## src/rtl/enc_key_sched.sv

```systemverilog
// enc_key_sched: streams ROUNDS 9-bit round keys from a 144-bit master key over valid/ready.
// Optional macro KEY_ZEROIZE_EN wipes the key register and rk_data once the stream completes.
module enc_key_sched #(
  parameter int ROUNDS = 16
) (
  input  logic         clk,
  input  logic         rst_n,
  input  logic [143:0] key_in,
  input  logic         load,
  output logic         busy,
  output logic         rk_valid,
  input  logic         rk_ready,
  output logic [8:0]   rk_data,
  output logic [6:0]   rk_round,
  output logic         rk_last,
  output logic         done
);
  localparam logic [6:0] LP_LAST = 7'(ROUNDS);

  typedef enum logic [1:0] {S_IDLE, S_RUN, S_DONE} state_t;

  state_t         r_state;
  logic [143:0]   r_key;
  logic [6:0]     r_round;
  logic [8:0]     r_data;
  logic           r_busy;
  logic           r_valid;
  logic           r_last;
  logic           r_done;
  logic [6:0]     w_next_round;
  logic           w_xfer;

  assign w_next_round = r_round + 7'd1;
  assign w_xfer       = r_valid & rk_ready;

  // Word index wraps every 16 rounds; the full 7-bit round number is XORed in.
  function automatic logic [8:0] f_round_key(input logic [143:0] key, input logic [6:0] rnd);
    logic [6:0] idx;
    logic [7:0] base;
    idx  = rnd - 7'd1;
    base = {4'b0000, idx[3:0]} * 8'd9;
    return key[base +: 9] ^ {2'b00, rnd};
  endfunction

  always_ff @(posedge clk) begin
    if (!rst_n) begin
      r_state <= S_IDLE;
      r_key   <= '0;
      r_round <= '0;
      r_data  <= '0;
      r_busy  <= 1'b0;
      r_valid <= 1'b0;
      r_last  <= 1'b0;
      r_done  <= 1'b0;
    end else begin
      case (r_state)
        S_RUN: begin
          if (w_xfer) begin
            if (r_round == LP_LAST) begin
              r_state <= S_DONE;
              r_busy  <= 1'b0;
              r_valid <= 1'b0;
              r_last  <= 1'b0;
              r_done  <= 1'b1;
`ifdef KEY_ZEROIZE_EN
              r_key   <= '0;
              r_data  <= '0;
`endif
            end else begin
              r_round <= w_next_round;
              r_data  <= f_round_key(r_key, w_next_round);
              r_last  <= (w_next_round == LP_LAST);
            end
          end
        end
        default: begin
          // IDLE and DONE both accept a new load; DONE lasts only for the done pulse.
          r_done <= 1'b0;
          if (load) begin
            r_state <= S_RUN;
            r_key   <= key_in;
            r_round <= 7'd1;
            r_data  <= f_round_key(key_in, 7'd1);
            r_last  <= (LP_LAST == 7'd1);
            r_busy  <= 1'b1;
            r_valid <= 1'b1;
          end else begin
            r_state <= S_IDLE;
          end
        end
      endcase
    end
  end

  assign busy     = r_busy;
  assign rk_valid = r_valid;
  assign rk_data  = r_data;
  assign rk_round = r_round;
  assign rk_last  = r_last;
  assign done     = r_done;

endmodule

```

## config.mk

```make
export PLATFORM = asap7
export DESIGN_NAME = enc_key_sched
export DESIGN_NICKNAME = d
export VERILOG_FILES = /design/src/rtl/enc_key_sched.sv
export SDC_FILE = /design/constraint.sdc
export NUM_CORES = 1
export LEC_CHECK = 0
export ABC_AREA = 0
export BUFFER_PORTS_ARGS = -buffer_cell BUFx2_ASAP7_75t_R
export CORE_MARGIN = 1
export CORE_UTILIZATION = 33
export CORNER = TC
export CTS_CLUSTER_DIAMETER = 8
export DETAILED_ROUTE_END_ITERATION = 16
export HOLD_SLACK_MARGIN = 15.0
export SLEW_MARGIN = 20
export SYNTH_ARGS = -nofsm -noshare
export SYNTH_HDL_FRONTEND = slang
export SYNTH_SLANG_ARGS = --single-unit
```

## constraint.sdc

```tcl
# times in ps, capacitances in fF
create_clock -name clk -period 380 [get_ports clk]
set_clock_uncertainty 20 [all_clocks]
set_input_delay 38 -clock clk [delete_from_list [all_inputs] [get_ports clk]]
set_output_delay 38 -clock clk [all_outputs]
set_load 1 [all_outputs]
```

## asap7_excerpts/config.mk

```make
# Some lines of asap7/config.mk
# The design's config.mk overrides what is set with ?=.
export DONT_USE_CELLS          = *x1p*_ASAP7* *xp*_ASAP7*
export DONT_USE_CELLS          += SDF* ICG*
export IO_PLACER_H             ?= M4
export IO_PLACER_V             ?= M5
export MIN_ROUTING_LAYER       ?= M2
export MIN_CLK_ROUTING_LAYER   ?= M4
export MAX_ROUTING_LAYER       ?= M7
```

## asap7_excerpts/tech.lef

```lef
# Some lines of asap7/lef/asap7_tech_1x_201209.lef
LAYER M2
  TYPE ROUTING ;
  DIRECTION HORIZONTAL ;
  WIDTH 0.018 ;
  PITCH 0.045 0.036 ;
END M2
LAYER M3
  TYPE ROUTING ;
  DIRECTION VERTICAL ;
  PITCH 0.036 ;
  WIDTH 0.018 ;
END M3
LAYER M4
  TYPE ROUTING ;
  DIRECTION HORIZONTAL ;
  PITCH 0.048 ;
  WIDTH 0.024 ;
END M4
LAYER M5
  TYPE ROUTING ;
  DIRECTION VERTICAL ;
  PITCH 0.048 ;
  WIDTH 0.024 ;
END M5
LAYER M6
  TYPE ROUTING ;
  DIRECTION HORIZONTAL ;
  PITCH 0.064 ;
  WIDTH 0.032 ;
END M6
LAYER M7
  TYPE ROUTING ;
  DIRECTION VERTICAL ;
  PITCH 0.064 ;
  WIDTH 0.032 ;
  TYPE ROUTING ;
  DIRECTION VERTICAL ;
END M7
# Some lines of asap7/lef/asap7sc7p5t_28_R_1x_220121a.lef
SITE asap7sc7p5t
  CLASS CORE ;
  SIZE 0.054 BY 0.270 ;
END asap7sc7p5t
```

## asap7_excerpts/setRC.tcl

```tcl
# Some lines of asap7/setRC.tcl
# Resistance in kohm and capacitance in fF, per um of wire. Final timing uses extracted values instead.
set_layer_rc -layer M2 -resistance 4.62311E-02 -capacitance 1.84542E-01
set_layer_rc -layer M3 -resistance 3.63251E-02 -capacitance 1.53955E-01
set_layer_rc -layer M4 -resistance 2.03083E-02 -capacitance 1.89434E-01
set_layer_rc -layer M5 -resistance 1.93005E-02 -capacitance 1.71593E-01
set_layer_rc -layer M6 -resistance 1.18619E-02 -capacitance 1.76146E-01
set_layer_rc -layer M7 -resistance 1.25311E-02 -capacitance 1.47030E-01
set_wire_rc -signal -resistance 3.23151E-02 -capacitance 1.73323E-01
set_wire_rc -clock -resistance 5.13971E-02 -capacitance 1.44549E-01
```

## asap7_excerpts/cells.lib

```liberty
/* An excerpt, not the whole library; the values are those that the flow read. It holds, for a
   selection of cell families, the type with the most total area after synthesis of run 1. Some
   cells of the worst setup path after synthesis of run 1 are included. Delay tables are given for
   some arcs of that path, cut to the rows and columns near its slews and loads. Where several
   tables fit an arc's edges, the slowest sets its delay; tables that set no delay on this path are
   left out. The other tables are samples, cut to their first index points. All files have the units
   and conditions of the first. Other cells, attributes and tables are omitted. */
/* asap7/lib/NLDM/asap7sc7p5t_AO_RVT_TT_nldm_211120.lib.gz */
library (asap7sc7p5t_AO_RVT_TT_nldm_211120) {
  delay_model : table_lookup;
  capacitive_load_unit (1,ff);
  leakage_power_unit : "1pW";
  time_unit : "1ps";
  voltage_unit : "1V";
  nom_temperature : 25;
  nom_voltage : 0.7;
  operating_conditions (PVT_0P7V_25C) {
    process : 1;
    temperature : 25;
    voltage : 0.7;
  }
  lu_table_template (delay_template_7x7_x1) {
    variable_1 : input_net_transition;
    variable_2 : total_output_net_capacitance;
  }
  cell (AO21x1_ASAP7_75t_R) {
    area : 0.08748;
    leakage_power () {
      value : 121.333;
    }
    pin (Y) {
      direction : output;
      function : "(A1 * A2) + (B)";
      timing () {
        related_pin : "B";
        timing_sense : positive_unate;
        timing_type : combinational;
        when : "(!A1 * A2)";
        cell_fall (delay_template_7x7_x1) {
          index_1 ("10, 20");
          index_2 ("0.72, 1.44");
          values ( \
            "22.0584, 25.1099", \
            "24.6174, 27.6486" \
          );
        }
      }
    }
    pin (A1) {
      direction : input;
      capacitance : 0.556025;
    }
    pin (A2) {
      direction : input;
      capacitance : 0.57002;
    }
    pin (B) {
      direction : input;
      capacitance : 0.570737;
    }
  }
}
/* asap7/lib/NLDM/asap7sc7p5t_INVBUF_RVT_TT_nldm_220122.lib.gz */
library (asap7sc7p5t_INVBUF_RVT_TT_nldm_211120) {
  lu_table_template (delay_template_7x7_x1) {
    variable_1 : input_net_transition;
    variable_2 : total_output_net_capacitance;
  }
  cell (BUFx12f_ASAP7_75t_R) {
    area : 0.26244;
    pin (Y) {
      direction : output;
      function : "A";
      timing () {
        related_pin : "A";
        timing_sense : positive_unate;
        timing_type : combinational;
        cell_fall (delay_template_7x7_x1) {
          index_1 ("5, 10, 20");
          index_2 ("5.76, 11.52, 23.04");
          values ( \
            "16.2531, 18.6136, 22.5512", \
            "18.1214, 20.4883, 24.4453", \
            "21.6225, 23.9807, 27.9103" \
          );
        }
      }
    }
    pin (A) {
      direction : input;
      capacitance : 2.34288;
    }
  }
}
/* asap7/lib/NLDM/asap7sc7p5t_OA_RVT_TT_nldm_211120.lib.gz */
library (asap7sc7p5t_OA_RVT_TT_nldm_211120) {
  cell (OA211x2_ASAP7_75t_R) {
    area : 0.11664;
    leakage_power () {
      value : 158.446;
    }
    pin (Y) {
      direction : output;
      function : "(A1 * B * C) + (A2 * B * C)";
    }
    pin (A1) {
      direction : input;
      capacitance : 0.488092;
    }
    pin (A2) {
      direction : input;
      capacitance : 0.516908;
    }
    pin (B) {
      direction : input;
      capacitance : 0.393812;
    }
    pin (C) {
      direction : input;
      capacitance : 0.404454;
    }
  }
}
/* asap7/lib/NLDM/asap7sc7p5t_SEQ_RVT_TT_nldm_220123.lib */
library (asap7sc7p5t_SEQ_RVT_TT_nldm_220123) {
  power_lut_template (passive_power_template_7x1) {
    variable_1 : input_transition_time;
  }
  cell (DFFHQNx1_ASAP7_75t_R) {
    area : 0.2916;
    leakage_power () {
      value : 229.737;
    }
    pin (QN) {
      direction : output;
      function : "IQN";
    }
    pin (CLK) {
      direction : input;
      capacitance : 0.474736;
      internal_power () {
        when : "(!D * !QN)";
        fall_power (passive_power_template_7x1) {
          index_1 ("5, 10");
          values ( \
            "0.573837, 0.570405" \
          );
        }
      }
    }
    pin (D) {
      direction : input;
      capacitance : 0.558822;
    }
    ff (IQN,IQNN) {
      clocked_on : "CLK";
      next_state : "!D";
    }
  }
}
/* asap7/lib/NLDM/asap7sc7p5t_SIMPLE_RVT_TT_nldm_211120.lib.gz */
library (asap7sc7p5t_SIMPLE_RVT_TT_nldm_211120) {
  lu_table_template (delay_template_7x7_x1) {
    variable_1 : input_net_transition;
    variable_2 : total_output_net_capacitance;
  }
  cell (NAND2x1_ASAP7_75t_R) {
    area : 0.08748;
    leakage_power () {
      value : 91.2355;
    }
    pin (Y) {
      direction : output;
      function : "(!A) + (!B)";
    }
    pin (A) {
      direction : input;
      capacitance : 0.990183;
    }
    pin (B) {
      direction : input;
      capacitance : 0.990331;
    }
  }
  cell (OR4x1_ASAP7_75t_R) {
    area : 0.10206;
    pin (Y) {
      direction : output;
      function : "(A) + (B) + (C) + (D)";
      timing () {
        related_pin : "B";
        timing_sense : positive_unate;
        timing_type : combinational;
        cell_fall (delay_template_7x7_x1) {
          index_1 ("10, 20");
          index_2 ("0.72, 1.44");
          values ( \
            "35.3552, 39.434", \
            "37.5363, 41.6042" \
          );
        }
      }
    }
    pin (A) {
      direction : input;
      capacitance : 0.596175;
    }
    pin (B) {
      direction : input;
      capacitance : 0.551855;
    }
    pin (C) {
      direction : input;
      capacitance : 0.547777;
    }
    pin (D) {
      direction : input;
      capacitance : 0.567232;
    }
  }
  cell (XOR2x2_ASAP7_75t_R) {
    area : 0.16038;
    pin (Y) {
      direction : output;
      function : "(A * !B) + (!A * B)";
      timing () {
        related_pin : "B";
        timing_sense : negative_unate;
        timing_type : combinational;
        when : "A";
        cell_rise (delay_template_7x7_x1) {
          index_1 ("10, 20");
          index_2 ("1.44, 2.88, 5.76");
          values ( \
            "34.2749, 38.0655, 44.5554", \
            "37.7394, 41.5295, 48.0387" \
          );
        }
      }
    }
    pin (A) {
      direction : input;
      capacitance : 0.920837;
    }
    pin (B) {
      direction : input;
      capacitance : 0.972031;
    }
  }
}
```

The excerpt's cells in the synthesized netlist of run 1
cells by type
  cell type                      count  total area (µm²)
  DFFHQNx1                       165    48.114
  OA211x2                        170    19.829
  NAND2x1                        139    12.160
  AO21x1                         62     5.424
  OR4x1                          7      0.714
  XOR2x2                         3      0.481
  BUFx12f                        1      0.262
  types not in the excerpt (30)  323    28.650
  all cells                      870    115.634

Worst setup path after synthesis of run 1, arc by arc
No wires, ideal clock.

start of the path
  path type = reg2reg
  launch clock arrival = 0.0 ps

arcs
  cell type  arc      edge in and out  input slew (ps)  load capacitance (fF)  cell delay (ps)
  DFFHQNx1   CLK->QN  rise->fall       0.0              6.04                   70.6
  BUFx6f     A->Y     fall->fall       54.9             8.96                   35.0
  BUFx12f    A->Y     fall->fall       16.4             6.80                   20.8
  OA211x2    A1->Y    fall->fall       9.3              0.55                   30.3
  OR4x1      B->Y     fall->fall       12.5             0.40                   34.1
  OA211x2    C->Y     fall->fall       11.8             0.57                   36.8
  AO21x1     B->Y     fall->fall       12.6             0.96                   23.8
  XOR2x2     B->Y     fall->rise       11.8             0.55                   32.5
  OA21x2     A1->Y    rise->rise       9.0              0.56                   20.0

at the end point
  data arrival time = 303.9 ps
  data required time = 342.6 ps
  setup slack = 38.7 ps

==> metrics.cfg, run 1 <==
[cts]
clock_path_buffers=2
cts.repair.resized=0
numClockSinks=165
cts_hold_buf=234
cts_root_buf=BUFx4
cts_tree=built
clock_latency_ps=91
ctsHtreeMaxLevel=4
numCtsBuffers=17
clk_pin_slew_ps=21
postCtsSetupBuffers=0

[final_layout]
diodes=0
regArea_um2=48.1
multi_input_area_um2=58.5
utilization_pct=49.8
fill_cells=1751
area_growth_pct=49.8
drive_gt1_share_pct=67.5
fin_cells=1678
final_nets=1675
final_cell_area_um2=173

[floorplan]
core_um2=348
initial_core_util_pct=33.2
die_area_um2=429
die_y_um=20.7
io_pins=168
rows=69
die_w_um=20.7

[routing]
firstDrtPassIters=4
drt_iter0_drc=247
wl_m3_um=1580
dr_wl_m4_um=309
drt-wirelength-per-cell_um=2.07
post-route-drc-count=0
drt-m2-wl_um=1460
ant_nets=0
viasPerCell=6.61
vias=11095
drt-total-wl_um=3470

[power_and_ir_drop]
worst_ir_drop_vdd_uv=3180
p_sw_share_pct=29.0
p_int_mw=0.992
power_switching_mw=0.405
cellPowerDensity_nw_per_um2=8070
p_leak_nw=158
totalPowerFinal_mw=1.40
seq_power_share_pct=42.8
p_clk_share_pct=33.2
power_frac_comb_pct=24.1

[timing]
period_share_pct=96.3
setup_violations=0
setup_tns_ps=0
slew_headroom_pct=43.3
fmax_mhz=2730
hold_viol_final=0
worst_pin_slew_ps=181
slew_viol_final=0
rsz0062_at_grt=false
min_period_ps=366

[global_route]
grt_overflow=0
gr-usage-all-layers_pct=8.95
first_global_vias=8821
grt_pass1_wl_um=4810
grt_start_max_net_pins=68

[worst_setup_path]
cp-startpoint=rk_round[1]
worstPathMaxFanout=17
r2r_start=rk_round[1]
worstSetupEndpoint=rk_data[1]
cp-start-kind=flip-flop
crit_required_ps=433
r2r-end=rk_data[1]
rrSetupSlack_ps=14
worst_ep_arrival_time_ps=419
path_class=flip-flop to flip-flop
endpoint_kind=flip-flop
reg2regPathDepth=8

[synth]
synth_area_per_cell_um2=0.133
synth.area.top_cells=DFFHQNx1, OA211x2, NAND2x1, AO21x1, BUFx2
yosysMostFrequentCell=OA211x2
synth_seq_cells=165
ys.flop_type=DFFHQNx1
synth-seq-area-share_pct=41.6
synthTopCellsByCount=OA211x2, DFFHQNx1, NAND2x1
synthArstFlopShare_pct=0
yosysTopAreaCell=DFFHQNx1
synthesis.nets=1018
ys_types=37
ys_warn_count=1
synth.top_cell.area_share_pct=41.6
syn_area_um2=116
synthCells=870

[placed_design]
hpwlAfterDp_um=2310
globalplace.congestion=0.603
dpl.cell_count=1132
place.port_buffers=167
dpl_cell_area_um2=129

[hold_path]
hp-class=input port to flip-flop
hold_start=key_in[32]

[run]
cap_violations=0

[status]
status=completed

==> cell type report <==
cell class                 instances  area share (%)
tap                              138            2.32
clock buffer                      18            2.06
inverter                          53            1.35
clock inverter                    14            1.66
multi-input combinational        570            33.8
timing repair buffer             720            31.1
sequential                       165            27.8
==> layout by cell type (no fill, tap or decap), types with 5 or more instances in the layout <==
| master | synthesis | routed |
|---|---|---|
| NAND2x1 | 139 | 139 |
| INVx1 | 52 | 52 |
| AO21x1 | 62 | 62 |
| OA211x2 | 170 | 170 |
| AOI21x1 | 5 | 5 |
| DFFHQNx1 | 165 | 164 |
| AO221x1 | 7 | 7 |
| BUFx3 | 4 | 27 |
| BUFx6f | 6 | 13 |
| BUFx10 | 0 | 17 |
| AND2x2 | 39 | 39 |
| OR4x1 | 7 | 7 |
| OA21x2 | 48 | 48 |
| AO32x1 | 7 | 7 |
| BUFx2 | 70 | 680 |
| OAI21x1 | 6 | 6 |
| AND3x1 | 12 | 12 |
| OR2x2 | 9 | 9 |
| OR3x1 | 19 | 19 |
| NOR2x1 | 10 | 10 |
==> through the flow <==
| step | setup WS, ps | hold slack (ps) |
|---|---|---|
| global route | 5.83 | 6.99 |
| global placement | 19.8 | 39.8 |
| floorplan | 38.7 | 26.0 |
| finish | 13.9 | 9.92 |
| CTS | 16.4 | -40.5 |
| detailed placement | 17.8 | 39.9 |
==> registers in the layout, indices dropped and copies added, names as in the netlist <==
name and cells:
done 1, r_key 144, r_state 2, rk_data 9, rk_last 1, rk_round 7, rk_valid 1
==> critical path, stage by stage (launching register included) <==
cell and delay [ps]:
DFFHQNx2 87, BUFx3 44, NAND2x1 12, OA211x2 36
OR4x1 35, OA211x2 37, AO21x1 24, XOR2x2 33
OA21x2 20
==> metal layers <==
metal / share of wire [%] / vias up / track usage, %
M2: 42 / 5931 / 22.9
M5: 3.5 / 2 / 2.56
M3: 45 / 657 / 15.6
M6: 0 / 2 / 0
M1: - / 4394 / -
M4: 8.9 / 109 / 3.00
M7: 0.029 / - / 0
==> cell families after synthesis <==
logic type / synth area share [%]
compound gates: 30.4
simple gates: 18.9
flops: 41.6
buf+inv: 7.82
xor+xnor: 1.27
==> power by group through the flow <==
stage,logic [mW],registers (mW),clock network (mW)
3_5_place_dp,0.232,0.615,0
2_1_floorplan,0.183,0.606,0
4_1_cts,0.279,0.598,0.464
6_report,0.336,0.598,0.463
3_3_place_gp,0.231,0.616,0
5_1_grt,0.352,0.599,0.479
==> worst min-delay path by stage <==
stage / end / slack (ps) / cells past startpoint
2_1_floorplan: r_state[1] / 26 / 1
3_3_place_gp: done / 40 / 1
4_1_cts: r_key[32] / -40 / 2
5_1_grt: r_key[105] / 7 / 5
3_5_place_dp: done / 40 / 1
6_report: r_key[32] / 10 / 5
No activity file was read; power rests on OpenSTA's default activity.
==> run 2: changes to the inputs <==
--- a/config.mk
+++ b/config.mk
@@ -6,12 +6,12 @@
 export NUM_CORES = 1
 export LEC_CHECK = 0
 export ABC_AREA = 0
-export BUFFER_PORTS_ARGS = -buffer_cell BUFx2_ASAP7_75t_R
 export CORE_MARGIN = 1
 export CORE_UTILIZATION = 33
 export CORNER = TC
 export CTS_CLUSTER_DIAMETER = 8
 export DETAILED_ROUTE_END_ITERATION = 16
+export DONT_BUFFER_PORTS = 1
 export HOLD_SLACK_MARGIN = 15.0
 export SLEW_MARGIN = 20
 export SYNTH_ARGS = -nofsm -noshare
==> run 2 against run 1 <==
Compared with the run above: the run now ends with negative hold slack unresolved; combinational power is 12% lower; die area stayed put; routed wire length is 6.7% lower; sequential cell count stayed put; sequential share of layout area is 3.6 points higher; total power is 0.84% higher; via count is 11% lower; non-clock buffer count is 262 lower; fmax is 0.56% lower; largest power group unchanged; highest routed layer is now M5.
==> metrics.cfg, run 2 (synthesis gave the netlist of run 1 again) <==
[placed_design]
hpwlAfterDp_um=2170  ; -5.8%
dpl.cell_count=949  ; -16%
globalplace.congestion=0.563  ; -6.6%
dpl_cell_area_um2=116  ; -10%
place_ws_ps=28.6  ; +10.8 ps
place.port_buffers=0  ; -100%

[status]
status=complete, but fails checks
violations=negative hold slack

[worst_setup_path]
path_cells=INVx1, NAND2x1, NAND2x1, BUFx24, NAND2x1, OA211x2, BUFx2, BUFx2
crit_required_ps=435  ; +2 ps
slowest_delay_ps=56  ; -30 ps
path_buf_inv=4  ; +3
worstPathMaxFanout=107  ; +90
crit_slowest_cell=DFFHQNx1
endpoint_kind=flip-flop
worst_ep_arrival_time_ps=423  ; +4 ps
path_class=flip-flop to flip-flop
cp-start-kind=flip-flop
critical-path-top-delay-family=buffers and inverters
crit_top_cell=NAND2x1

[cts]
clock_path_buffers=2  ; unchanged
numCtsBuffers=17  ; unchanged
cts_tree=built
postCtsSetupBuffers=0  ; unchanged
cts_root_buf=BUFx4
clk_pin_slew_ps=20  ; about the same
clock_latency_ps=90  ; about the same
numClockSinks=165  ; unchanged
ctsHtreeMaxLevel=4  ; unchanged

[floorplan]
core_um2=348  ; unchanged
die_area_um2=429  ; unchanged
die_y_um=20.7  ; unchanged
io_pins=168  ; unchanged
rows=69  ; unchanged
die_w_um=20.7  ; unchanged
initial_core_util_pct=33.2  ; unchanged

[routing]
ant_nets=0  ; unchanged
wl_m3_um=1400  ; -11%
drt-total-wl_um=3240  ; -6.7%
drt-wirelength-per-cell_um=2.29  ; +11%
dr_wl_m4_um=297  ; -3.9%
drt_iter0_drc=236  ; -4.5%
vias=9883  ; -11%
post-route-drc-count=0  ; unchanged
firstDrtPassIters=3  ; -1
drt-m2-wl_um=1410  ; -3.4%
viasPerCell=6.98  ; +5.6%

[timing]
min_period_ps=368  ; +2.07 ps
period_share_pct=96.9  ; +0.54 points
setup_violations=0  ; unchanged
hold_viol_final=95  ; +95
slew_headroom_pct=7.09  ; -36 points
rsz0062_at_grt=false
timing.final.ws_setup_ps=11.9  ; -2.07 ps
setup_tns_ps=0  ; unchanged
fmax_mhz=2720  ; -0.56%
slew_viol_final=0  ; unchanged
holdWs_ps=-22.9  ; -32.8 ps
worst_pin_slew_ps=297  ; +116 ps

[final_layout]
regArea_um2=48.1  ; unchanged
area_growth_pct=32.8
layout_commonest_cell=BUFx2
largest_register=r_key
mostFrequentLayoutCells=BUFx2, OA211x2, DFFHQNx1
largest_register_ffs=144  ; unchanged
final_cell_area_um2=154  ; -11%
fill_cells=1786  ; +2.0%
final_nets=1413  ; -16%
utilization_pct=44.1  ; -5.6 points
drive_gt1_share_pct=60.8  ; -6.7 points
diodes=0  ; unchanged
fin_cells=1416  ; -16%
multi_input_area_um2=58.5  ; unchanged

[power_and_ir_drop]
power_switching_mw=0.371  ; -8.4%
power_frac_comb_pct=21.0  ; -3.1 points
p_sw_share_pct=26.3  ; -2.7 points
p_clk_share_pct=36.6  ; +3.4 points
totalPowerFinal_mw=1.41  ; +0.84%
worst_ir_drop_vdd_uv=2770  ; -13%
p_int_mw=1.04  ; +4.6%
cellPowerDensity_nw_per_um2=9170  ; +14%
p_leak_nw=141  ; -11%
seq_power_share_pct=42.4  ; -0.4 points

[run]
cap_violations=0  ; unchanged

[global_route]
first_global_vias=7960  ; -9.8%
gr-usage-all-layers_pct=8.66  ; -0.30 points
grt_overflow=0  ; unchanged
grt_start_max_net_pins=167  ; +150%
grt_pass1_wl_um=4590  ; -4.7%

[hold_path]
hp-class=input port to flip-flop

-- run 2: changes by cell type in the layout (fill, tap and decap cells not counted), sizes merged --
cell,previous run,this run
BUF,738,481
CKINVDC,6,0
INV,61,62
-- run 2: final cells by class --
type	count	area share [%]
clock buffer	23	3.30
sequential	165	31.3
clock inverter	9	0.598
multi-input combinational	570	38.1
tap	138	2.62
inverter	53	1.52
timing repair buffer	458	22.6
-- run 2: repair_timing --
action / 4_1_cts / 5_1_grt
hold buffers: 198 / 237
hold endpoints to repair: 165 / 165
resized for setup: 0 / 0
-- run 2: worst min-delay path, stage by stage --
cell,delay (ps)
BUFx2,15
OA211x2,29
BUFx2,18
-- run 2: worst paths after layout --
check | start | to | slack, ps | cells after the start
hold reg to reg | done | done | 41 | 1
setup / recovery | r_state[0] | r_key[79] | 12 | 8
hold / removal | key_in[31] | r_key[31] | -23 | 3
setup reg to reg | r_state[0] | r_key[79] | 12 | 8
-- run 2: power by group through the flow --
| stage | registers (mW) | logic (mW) | clock network [mW] |
|---|---|---|---|
| floorplan | 0.606 | 0.183 | 0 |
| detailed placement | 0.614 | 0.189 | 0 |
| finish | 0.597 | 0.296 | 0.516 |
| CTS | 0.597 | 0.234 | 0.519 |
| global route | 0.599 | 0.309 | 0.534 |
| global placement | 0.615 | 0.187 | 0 |
-- run 2: per-layer routing --
layer | vias up | part of all wire [%] | global-route usage (%)
M1 | 3870 | - | -
M2 | 5360 | 44 | 21.2
M3 | 547 | 43 | 14.1
M4 | 106 | 9.2 | 4.48
M5 | 0 | 3.9 | 3.19
M6 | 0 | 0 | 0
M7 | - | 0 | 0
